<file path="src/rtl/cycle_sequencer.sv">
// ---------------------------------------------------------------------------
// cycle_sequencer
//
// Multi-phase instruction sequencer. Each instruction is fetched from memory,
// decoded into an operator and two operand addresses, both operands are read,
// an external operator unit is invoked, and its result is written back to the
// second operand address. An operator equal to HALT_OP stops the sequencer.
// Every handshake wait is guarded by a reply timeout that ends in ERROR.
//
// Parameters
//   ADDR_W   address / PC width
//   WORD_W   memory word width (sign bit at WORD_W-1), >= 1+OP_W+2*ADDR_W
//   OP_W     operator field width
//   HALT_OP  operator value that stops the sequencer
//   TIMEOUT  maximum number of cycles a request waits for its reply
//
// Ports
//   clk, rst_n                 clock, asynchronous active-low reset
//   start, load_pc, start_addr begin/resume; optionally load the PC first
//   step_mode                  return to IDLE after each instruction
//   mem_addr, mem_read_pulse,  memory request side; a request stays high
//   mem_write_pulse, mem_wdata until mem_reply is sampled
//   mem_reply, mem_rdata       memory reply side
//   operate_pulse, op_code,    operator unit request and operands
//   opnd_a, opnd_b
//   operate_reply, op_result   operator unit reply
//   pulse                      phase number of the current state
//   pc, running, halted,       status
//   timeout_err
// ---------------------------------------------------------------------------
module cycle_sequencer #(
  parameter int                ADDR_W  = 12,
  parameter int                WORD_W  = 31,
  parameter int                OP_W    = 6,
  parameter logic [OP_W-1:0]   HALT_OP = '1,
  parameter int                TIMEOUT = 64
) (
  input  logic              clk,
  input  logic              rst_n,
  input  logic              start,
  input  logic              load_pc,
  input  logic [ADDR_W-1:0] start_addr,
  input  logic              step_mode,
  output logic [ADDR_W-1:0] mem_addr,
  output logic              mem_read_pulse,
  output logic              mem_write_pulse,
  input  logic              mem_reply,
  input  logic [WORD_W-1:0] mem_rdata,
  output logic [WORD_W-1:0] mem_wdata,
  output logic              operate_pulse,
  input  logic              operate_reply,
  input  logic [WORD_W-1:0] op_result,
  output logic [OP_W-1:0]   op_code,
  output logic [WORD_W-1:0] opnd_a,
  output logic [WORD_W-1:0] opnd_b,
  output logic [2:0]        pulse,
  output logic [ADDR_W-1:0] pc,
  output logic              running,
  output logic              halted,
  output logic              timeout_err
);

  localparam int CNT_W = $clog2(TIMEOUT + 1);

  typedef enum logic [3:0] {
    IDLE, FETCH, DECODE, READ_A, LOAD_A, READ_B, LOAD_B, OPERATE, WRITE, HALT, ERROR
  } state_t;

  state_t state, next_state;

  // The sign bit of an instruction word carries no field, so it is not kept.
  logic [WORD_W-2:0] instr;
  logic [ADDR_W-1:0] a1, a2;
  logic [WORD_W-1:0] rdata_q;
  logic [ADDR_W-1:0] addr_hold;
  logic [CNT_W-1:0]  wait_cnt;

  logic is_wait;
  logic timed_out;
  logic decoded_halt;

  assign is_wait      = (state == FETCH) || (state == READ_A) || (state == READ_B) ||
                        (state == OPERATE) || (state == WRITE);
  // Last cycle of the wait window; a reply in this same cycle still wins.
  assign timed_out    = (wait_cnt == CNT_W'(TIMEOUT - 1));
  assign decoded_halt = (instr[WORD_W-2 -: OP_W] == HALT_OP);

  // Next-state logic.
  // NOTE: every signal assigned in an always_comb gets a default first, so no
  // path through the case leaves it unassigned and no latch is inferred.
  always_comb begin
    next_state = state;
    unique case (state)
      IDLE, HALT, ERROR: if (start) next_state = FETCH;
      FETCH: begin
        if (mem_reply)      next_state = DECODE;
        else if (timed_out) next_state = ERROR;
      end
      DECODE: next_state = decoded_halt ? HALT : READ_A;
      READ_A: begin
        if (mem_reply)      next_state = LOAD_A;
        else if (timed_out) next_state = ERROR;
      end
      LOAD_A: next_state = READ_B;
      READ_B: begin
        if (mem_reply)      next_state = LOAD_B;
        else if (timed_out) next_state = ERROR;
      end
      LOAD_B: next_state = OPERATE;
      OPERATE: begin
        if (operate_reply)  next_state = WRITE;
        else if (timed_out) next_state = ERROR;
      end
      WRITE: begin
        if (mem_reply)      next_state = step_mode ? IDLE : FETCH;
        else if (timed_out) next_state = ERROR;
      end
      default: next_state = IDLE;
    endcase
  end

  // Requests and status decode straight from the state register, so the
  // asynchronous reset drops them in the same cycle it is asserted.
  always_comb begin
    mem_read_pulse  = (state == FETCH) || (state == READ_A) || (state == READ_B);
    mem_write_pulse = (state == WRITE);
    operate_pulse   = (state == OPERATE);
    running         = (state != IDLE) && (state != HALT) && (state != ERROR);
    halted          = (state == HALT);
    timeout_err     = (state == ERROR);

    pulse = 3'd0;
    unique case (state)
      FETCH:   pulse = 3'd1;
      DECODE:  pulse = 3'd2;
      READ_A:  pulse = 3'd3;
      LOAD_A:  pulse = 3'd4;
      READ_B:  pulse = 3'd5;
      LOAD_B:  pulse = 3'd6;
      OPERATE: pulse = 3'd7;
      default: pulse = 3'd0;
    endcase

    // Outside the request states the address keeps its last driven value.
    mem_addr = addr_hold;
    unique case (state)
      FETCH:         mem_addr = pc;
      READ_A:        mem_addr = a1;
      READ_B, WRITE: mem_addr = a2;
      default:       mem_addr = addr_hold;
    endcase
  end

  // NOTE: sequential state uses non-blocking assignments only, so every
  // register here sees the pre-edge value of every other register.
  always_ff @(posedge clk or negedge rst_n) begin
    if (!rst_n) begin
      state     <= IDLE;
      pc        <= '0;
      instr     <= '0;
      a1        <= '0;
      a2        <= '0;
      op_code   <= '0;
      rdata_q   <= '0;
      opnd_a    <= '0;
      opnd_b    <= '0;
      mem_wdata <= '0;
      addr_hold <= '0;
      wait_cnt  <= '0;
    end else begin
      state     <= next_state;
      addr_hold <= mem_addr;

      // The reply counter restarts on every state change and only advances
      // while a request is outstanding.
      if (next_state != state) wait_cnt <= '0;
      else if (is_wait)        wait_cnt <= wait_cnt + 1'b1;

      unique case (state)
        IDLE, HALT, ERROR: if (start && load_pc) pc <= start_addr;
        FETCH:   if (mem_reply) instr <= mem_rdata[WORD_W-2:0];
        DECODE: begin
          op_code <= instr[WORD_W-2 -: OP_W];
          a1      <= instr[2*ADDR_W-1:ADDR_W];
          a2      <= instr[ADDR_W-1:0];
          pc      <= pc + 1'b1;
        end
        READ_A, READ_B: if (mem_reply) rdata_q <= mem_rdata;
        LOAD_A:  opnd_a <= rdata_q;
        LOAD_B:  opnd_b <= rdata_q;
        OPERATE: if (operate_reply) mem_wdata <= op_result;
        default: ;
      endcase
    end
  end

endmodule

</file>
<file path="config.mk">
export PLATFORM = ihp-sg13g2
export DESIGN_NAME = cycle_sequencer
export DESIGN_NICKNAME = d
export VERILOG_FILES = /design/src/rtl/cycle_sequencer.sv
export SDC_FILE = /design/constraint.sdc
export NUM_CORES = 1
export LEC_CHECK = 0
export ABC_AREA = 1
export BUFFER_PORTS_ARGS = -buffer_cell sg13g2_buf_1
export CAP_MARGIN = 20
export CORE_ASPECT_RATIO = 2
export CORE_MARGIN = 20
export CORE_UTILIZATION = 35
export DETAILED_ROUTE_END_ITERATION = 6
export MAX_ROUTING_LAYER = Metal4
export PLACE_DENSITY_LB_ADDON = 0.08
export SKIP_CTS_REPAIR_TIMING = 1
export SYNTH_ARGS = -nofsm -noshare
export SYNTH_HDL_FRONTEND = slang
export SYNTH_SLANG_ARGS = --single-unit
</file>
<file path="constraint.sdc">
create_clock -name clk -period 1.5 [get_ports clk]
set_clock_uncertainty 0.2 [all_clocks]
set_input_delay 0.15 -clock clk [delete_from_list [all_inputs] [get_ports clk]]
set_output_delay 0.15 -clock clk [all_outputs]
set_load 0.01 [all_outputs]
</file>
======== Word-level counts from Yosys, hierarchy flattened ========
Index checks and enable logic that the tools add are counted.
word-level totals
  bits in registers ....................... 219
  logic and storage cells ................. 64
operators by class
  $add $sub $neg .......................... 2
  equality and inequality tests ........... 16
  mux-type cells .......................... 16
  reduce and logical (&&, ||, !) cells .... 18
operator list
  operator                                                                number
  12-bit case mux with 3 select lines                                     1
  4-bit case mux with 9 select lines                                      1
  4-bit two-way mux                                                       8
  12-bit case mux with 2 select lines                                     1
  3-bit case mux with 7 select lines                                      1
  4-bit by 3-bit equality test with 1-bit output (second input constant)  4
  7-bit two-way mux                                                       2
  12-bit by 1-bit adder with 12-bit output (second input constant)        1
  4-bit equality test (second input constant)                             3
  12-bit two-way mux                                                      1
  4-bit by 2-bit equality test with 1-bit output (second input constant)  2
  4-bit inequality test (second input constant)                           2
  2-bit AND reduction                                                     4
  7-bit by 1-bit adder with 7-bit output (second input constant)          1
  7-bit by 6-bit equality test with 1-bit output (second input constant)  1
  6-bit equality test (second input constant)                             1
  4-bit by 1-bit equality test with 1-bit output (second input constant)  1
  4-bit zero test                                                         1
  1-bit logical OR                                                        4
  4-bit inequality test                                                   1
  2-bit nonzero test                                                      2
  4-bit nonzero test                                                      1
  2-bit OR reduction                                                      2
  1-bit logical AND                                                       3
  other kinds (3)                                                         3

======== Logic depth before layout (Yosys ltp) ========
Gate-level depths: netlist of run 1.
  depth in word-level cells ............... 7
  depth in mapped cells ................... 14

======== Worst setup path after synthesis of run 1 ========
OpenSTA, ideal clock, no wires.
  kind .................................... register -> register
  start ................................... register pc[0]
  end ..................................... register pc[11]
  library setup time ...................... 0.118 ns
  arrival ................................. 1.120 ns
  data required time ...................... 1.182 ns
  path slack .............................. 0.062 ns
  cell stages (with the launch flop) ...... 13
  path buffers ............................ 0
  period minus slack after synthesis ...... 1.438 ns
  cells stage by stage .................... dfrbpq_1 nand2_2 inv_4 nand2_2 inv_4 nand4_1 nor2_2 nand4_1 inv_2 nand2_2 nand2b_2 nand3_1 nand2_1
between the ends
  longest elaborated chain between the ends .. 2
ends and longest elaborated chain
  item                                      RTL line  RTL
  from (decl)                               57        output logic [ADDR_W-1:0] pc,
  from (signal assigned)                    180       IDLE, HALT, ERROR: if (start && load_pc) pc <= start_addr;
  from (signal assigned)                    186       pc <= pc + 1'b1;
  12-bit by 1-bit adder with 12-bit output  186
  12-bit case mux with 2 select lines       179       unique case (state)
No other way between the ends.
A chain may end at the register's enable or synchronous reset.

======== Worst setup path after layout of run 1 ========
  start ................................... register state[1]
  end ..................................... output port mem_addr[0]
between the ends
  longest elaborated chain between the ends .. 3
  elaborated cells on any way between the ends .. 6
  those cells by class .................... 4 x eq/ne; 1 x mux; 1 x reduce/logical
ends and longest elaborated chain
  item                                                                                   RTL line  RTL
  from (decl)                                                                            69        state_t state, next_state;
  from (signal assigned)                                                                 171       state <= next_state;
  4-bit equality test or 4-bit by 3-bit equality test with 1-bit output (tied branches)  146       unique case (state)
  2-bit OR reduction                                                                     146
  12-bit case mux with 3 select lines (*)                                                146
  to (decl)                                                                              44        output logic [ADDR_W-1:0] mem_addr,
Mark *: on every way between the ends. The rest lies on a longest branch, timed or not.

==> reports/metrics.csv, run 1 <==
stage,metric,value,unit
detailed_routing,WL final,40.3,mm
critical_path,Critical Path Stages,10,
detailed_routing,TritonRoute pass-1 iters,4,
critical_path,CP Data Arrival Time,1.25,ns
sta,final cycle utilization of the critical path,1.07,
sta,pins over their fanout limit,0,
sta,RSZ-0062 raised after global routing,yes,
yosys,share of the synthesized area in the top cell type,0.639,
sta,fmax,624,MHz
critical_path,CP bufs+invs,6,
detailed_routing,WL Metal4,940,um
detailed_routing,initial DRC count,317,
critical_path,crit-path max FO,4,
critical_path,Worst Setup End Kind,primary output,
clock_tree,clock sink count,219,
critical_path,Worst path max stage delay,0.20,ns
grt,largest net degree at the start of global routing,9,
clock_tree,clock transition at the registers of the reported paths,0.03,ns
critical_path,Worst R2R End,wait_cnt[0],
detailed_routing,Routed Antenna Nets,0,
sta,Slew HR,0.907,
yosys,Cells after Synth,889,
min_path,hold_sp,rdata_q[24],
critical_path,startpoint types,register,
clock_tree,Num CTS Buffers,33,
critical_path,R2R Path Start,state[1],
detailed_routing,Via density,5.53,
die,Die Area,68200,um2
die,tapcells inserted,0,
sta,# setup viols final,20,
critical_path,CP top delay family,buffers and inverters,
outcome,failing checks,setup timing,
cells_and_area,nets,1445,
die,row cnt,81,
clock_tree,CTS root buf,buf_16,
placement,Post-DP HPWL,32.1,mm
placement,Placer Congestion,0.704,
power,pwr/cell area,1030,nW/um2
sta,final setup margin,-0.102,ns
die,Initial Utilization,0.355,
sta,Slew Limit Fails,0,
grt,grt ovf,0,
sta,Final Hold Vio Count,0,
grt,vias in the first global route,7598,
yosys,cell with the most instances after synthesis,dfrbpq_1,
sta,worst slew pin tran,0.233,ns
grt,first-pass GRT wire length,57.8,mm
cells_and_area,Area growth syn-to-layout,37.2,%
critical_path,CP Cell Sequence,buf_8 > inv_8 > o21ai_1 > nand2_2 > buf_2 > inv_4 > buf_8 > a22oi_1 > nand2_1 > buf_2,
critical_path,Worst Setup SP,state[1],
power,maximum vdd drop,15.6,mV
placement,Port Buffer Count,212,
sta,Final min period,1.60,ns
placement,Place WS,-0.0800,ns
min_path,Worst Hold Class,register to register,
detailed_routing,DR WL Metal3,16.5,mm
detailed_routing,# DRC,0,
yosys,Post-synth top cells,"219 x dfrbpq_1, 208 x nand2_1, 131 x o21ai_1",
detailed_routing,WL/cell,29.5,um
detailed_routing,Vias,7535,
critical_path,Worst Setup EP,mem_addr[0],
clock_tree,TritonCTS clock tree,built,
sta,Hold WS,0.0824,ns
yosys,synthesized cell area,16800,um2
clock_tree,H-tree levels,2,
die,Core Footprint,47300,um2
clock_tree,Clock Latency Late Sink,0.25,ns
yosys,largest cells by area after synthesis,"dfrbpq_1 64%, nand2_1 9.0%, o21ai_1 7.1%",
outcome,status,"complete, but fails checks",
detailed_routing,WL Metal2,22.8,mm
yosys,register area share after synthesis,0.639,
yosys,Syn Nets,970,
die,Ports,213,
critical_path,Reg2Reg Depth,12,
critical_path,critical path class,register to primary output,
yosys,cell taking the most area after synthesis,dfrbpq_1,
critical_path,slowest cell on the critical path,dfrbpq_2,
yosys,post-synth cell types,28,
die,die width,195,um
cells_and_area,fraction of layout cells with a size suffix above 1,0.153,
power,total power draw,23.8,mW
yosys,Yosys reg bits,219,
cells_and_area,antenna cells,0,
run,max-cap violation count,0,
power,LEAKAGE,1690,nW
yosys,Syn Area/Cell,18.9,um2
critical_path,r2r setup slk,-0.04,ns
grt,initial antenna violation count,0,
yosys,Synth Flop Type,dfrbpq_1,
critical_path,required time worst endpoint,1.15,ns
die,die extent in y,350,um
yosys,synthesis warning total,1,
grt,Tot GR Track Use,0.106,
clock_tree,clk buf depth,3,
==> worst register-to-register path, stage delays in order (launching register included) <==
cell and delay [ns]:
dfrbpq_2 0.20, buf_8 0.09, inv_8 0.02, o21ai_1 0.17, nand2_2 0.08, nand2_1 0.06
nor2_1 0.07, nor2_1 0.12, nand3_1 0.10, nand2_1 0.05, nand3_1 0.08, buf_4 0.11
a21oi_1 0.07
==> power by group <==
| part | internal [mW] | switching [mW] |
|---|---|---|
| registers | 11.4 | 0.927 |
| clock network | 3.30 | 1.70 |
| logic | 3.08 | 3.35 |
==> per-stage QoR <==
step | utilization | std cells | cell area [um2] | setup TNS (ns)
6_report | 0.487 | 1363 | 23000 | -1.27
5_1_grt | 0.487 | 1363 | 23000 | -4.09
4_1_cts | 0.445 | 1258 | 21100 | -5.49
3_5_place_dp | 0.412 | 1224 | 19500 | -1.22
3_3_place_gp | 0.412 | 1224 | 19500 | -0.796
2_1_floorplan | - | 889 | 16800 | 0
==> worst min path at each step <==
stage | endpoint | depth (start not counted)
finish | rdata_q[24] | 2
global route | instr[7] | 2
CTS | mem_wdata[4] | 2
detailed placement | opnd_b[26] | 2
global placement | opnd_a[25] | 2
floorplan | a1[0] | 0
==> kinds of logic after synthesis <==
kind of cell	after synthesis	share of synthesized area
AOI/OAI and AO/OA	169	0.0937
xor gates and xnor gates	5	0.00432
buffers and inverters	140	0.0586
DFF	219	0.639
muxes	61	0.0659
and+or+nand+nor	295	0.139
==> registers in the layout, summed over array words and instances (netlist names), 7 cells and up <==
name and flops:
opnd_a 31, mem_wdata 31, a1 12, instr 30, opnd_b 31, wait_cnt 7
a2 12, pc 12, rdata_q 31, addr_hold 12
==> per-layer routing <==
layer   track usage  share of wire  vias up
Metal1            -              -     4035
Metal2        0.203           0.57     3403
Metal3        0.112           0.41       97
Metal4     0.000457          0.023        0
Metal5            -              0        -
==> layout make-up <==
type | instances | area (um2)
multi-input combinational | 530 | 5200
clock buffer | 34 | 1540
sequential | 219 | 10700
inverter | 91 | 552
fill | 2701 | 24300
timing repair buffer | 489 | 5020
==> placed cells by master, fill, tap and decap left out <==
cell type and count:
nand4_1 10, nand2_1 186, dlygate4sd3_1 74, inv_8 1
buf_4 18, nand2b_2 1, nor2b_1 8, buf_1 310
inv_1 80, inv_4 7, a21o_1 3, a21oi_2 1
nor2_2 13, mux2_1 61, nand2b_1 3, and2_2 2
and2_1 1, nand3_1 16, dfrbpq_1 213, o21ai_1 131
nor3_2 3, nor3_1 2, inv_2 3, buf_8 30
dfrbpq_2 6, a21oi_1 21, nor2_1 16, buf_16 36
a22oi_1 13, nand2_2 33, nor4_1 1, xnor2_1 5
buf_2 55
(Power assumes the default switching activity.)
==> run 2, diff against run 1 <==
CORE_UTILIZATION = 50   (was 35)
==> reports/metrics.csv, run 2 (synthesis gave the netlist of run 1 again) <==
stage,metric,value,unit
sta,Slew HR,0.876,
sta,final setup margin,-0.118,ns
power,pwr/cell area,1020,nW/um2
die,die extent in y,299,um
clock_tree,clk buf depth,3,
critical_path,Worst Setup End Kind,primary output,
sta,fmax,618,MHz
detailed_routing,TritonRoute pass-1 iters,4,
cells_and_area,antenna cells,0,
grt,grt ovf,0,
cells_and_area,"commonest non-fill, non-tap cell in the layout",buf_1,
die,Ports,213,
power,maximum vdd drop,11.3,mV
clock_tree,TritonCTS clock tree,built,
placement,Post-DP HPWL,28.7,mm
detailed_routing,WL/cell,27.8,um
die,Initial Utilization,0.514,
placement,Port Buffer Count,212,
die,row cnt,67,
detailed_routing,Via density,5.65,
outcome,failing checks,setup timing,
sta,pins over their fanout limit,0,
run,max-cap violation count,0,
sta,Slew Limit Fails,0,
power,LEAKAGE,813,nW
cells_and_area,fraction of layout cells with a size suffix above 1,0.137,
critical_path,required time worst endpoint,1.15,ns
die,Core Footprint,32700,um2
sta,worst slew pin tran,0.311,ns
die,die width,170,um
detailed_routing,# DRC,0,
clock_tree,CTS root buf,buf_8,
cells_and_area,"commonest non-fill, non-tap cells in the layout","294 x buf_1, 215 x dfrbpq_1, 195 x nand2_1",
critical_path,CP Data Arrival Time,1.27,ns
sta,Final Hold Vio Count,0,
min_path,Worst Hold Class,input pin to register,
sta,RSZ-0062 raised after global routing,yes,
sta,final cycle utilization of the critical path,1.08,
die,tapcells inserted,0,
sta,Setup TNS Final,-1.35,ns
clock_tree,clock transition at the registers of the reported paths,0.03,ns
grt,Tot GR Track Use,0.126,
clock_tree,Clock Latency Late Sink,0.29,ns
sta,Final min period,1.62,ns
critical_path,critical path class,register to primary output,
cells_and_area,fillers,1464,
cells_and_area,nets,1415,
die,Die Area,50700,um2
cells_and_area,footprint of the multi-input gates,5150,um2
clock_tree,H-tree levels,2,
detailed_routing,Vias,7526,
clock_tree,Num CTS Buffers,33,
placement,Placer Congestion,0.718,
detailed_routing,initial DRC count,378,
sta,Hold WS,0.0144,ns
detailed_routing,WL final,37.0,mm
grt,vias in the first global route,7351,
critical_path,crit-path max FO,7,
outcome,status,"complete, but fails checks",
sta,# setup viols final,19,
cells_and_area,Seq. cell area,10700,um2
detailed_routing,Routed Antenna Nets,0,
grt,largest net degree at the start of global routing,9,
grt,initial antenna violation count,0,
clock_tree,clock sink count,219,
critical_path,startpoint types,register,
cells_and_area,Area growth syn-to-layout,36.0,%
grt,first-pass GRT wire length,52.4,mm
-- run 2: path summary, 6_finish.rpt --
kind                       slack (ns)  cells after the start   startpoint       endpoint
min reg2reg                      0.08                      2  rdata_q[10]    rdata_q[10]
min                              0.01                      3    mem_reply       state[1]
min in group asynchronous        0.09                      1        rst_n       state[2]
max in group asynchronous        0.56                      3        rst_n  mem_wdata[11]
max                             -0.12                      9     state[3]    mem_addr[2]
max reg2reg                     -0.06                     13     state[1]    wait_cnt[4]
-- run 2: critical path: stages, from the launching register on --
cell      delay, ns
dfrbpq_2       0.21
buf_2          0.10
nor2_2         0.07
o21ai_1        0.08
nand2_2        0.06
inv_4          0.05
buf_8          0.09
nand2_1        0.03
nand4_1        0.14
buf_2          0.13
-- run 2: where the power goes --
| group | internal, mW | switching (mW) |
|---|---|---|
| sequential | 11.4 | 0.990 |
| combinational | 3.02 | 3.21 |
| clock | 3.04 | 1.61 |
| total | 17.5 | 5.81 |
-- run 2: final cells by class --
cell class / count / share of cell area
sequential: 219 / 0.470
timing repair buffer: 459 / 0.217
inverter: 91 / 0.0242
clock buffer: 34 / 0.0628
multi-input combinational: 530 / 0.225
-- run 2: stage by stage --
| step | total power [mW] | cell area [um2] | instances | utilization | setup slack (ns) |
|---|---|---|---|---|---|
| finish | 23.3 | 22800 | 1333 | 0.698 | -0.118 |
| global placement | 17.8 | 19500 | 1198 | 0.598 | -0.0630 |
| CTS | 22.6 | 21000 | 1233 | 0.642 | -0.331 |
| global route | 24.4 | 22800 | 1333 | 0.698 | -0.227 |
| detailed placement | 17.9 | 19600 | 1199 | 0.598 | -0.270 |
| floorplan | 15.3 | 16800 | 889 | - | 0.0619 |
-- run 2: layer usage --
| layer | global-route usage | routed length, um |
|---|---|---|
| Metal4 | 0.000447 | 843 |
| Metal2 | 0.233 | 20000 |
| Metal5 | - | 0 |
| Metal3 | 0.140 | 16100 |
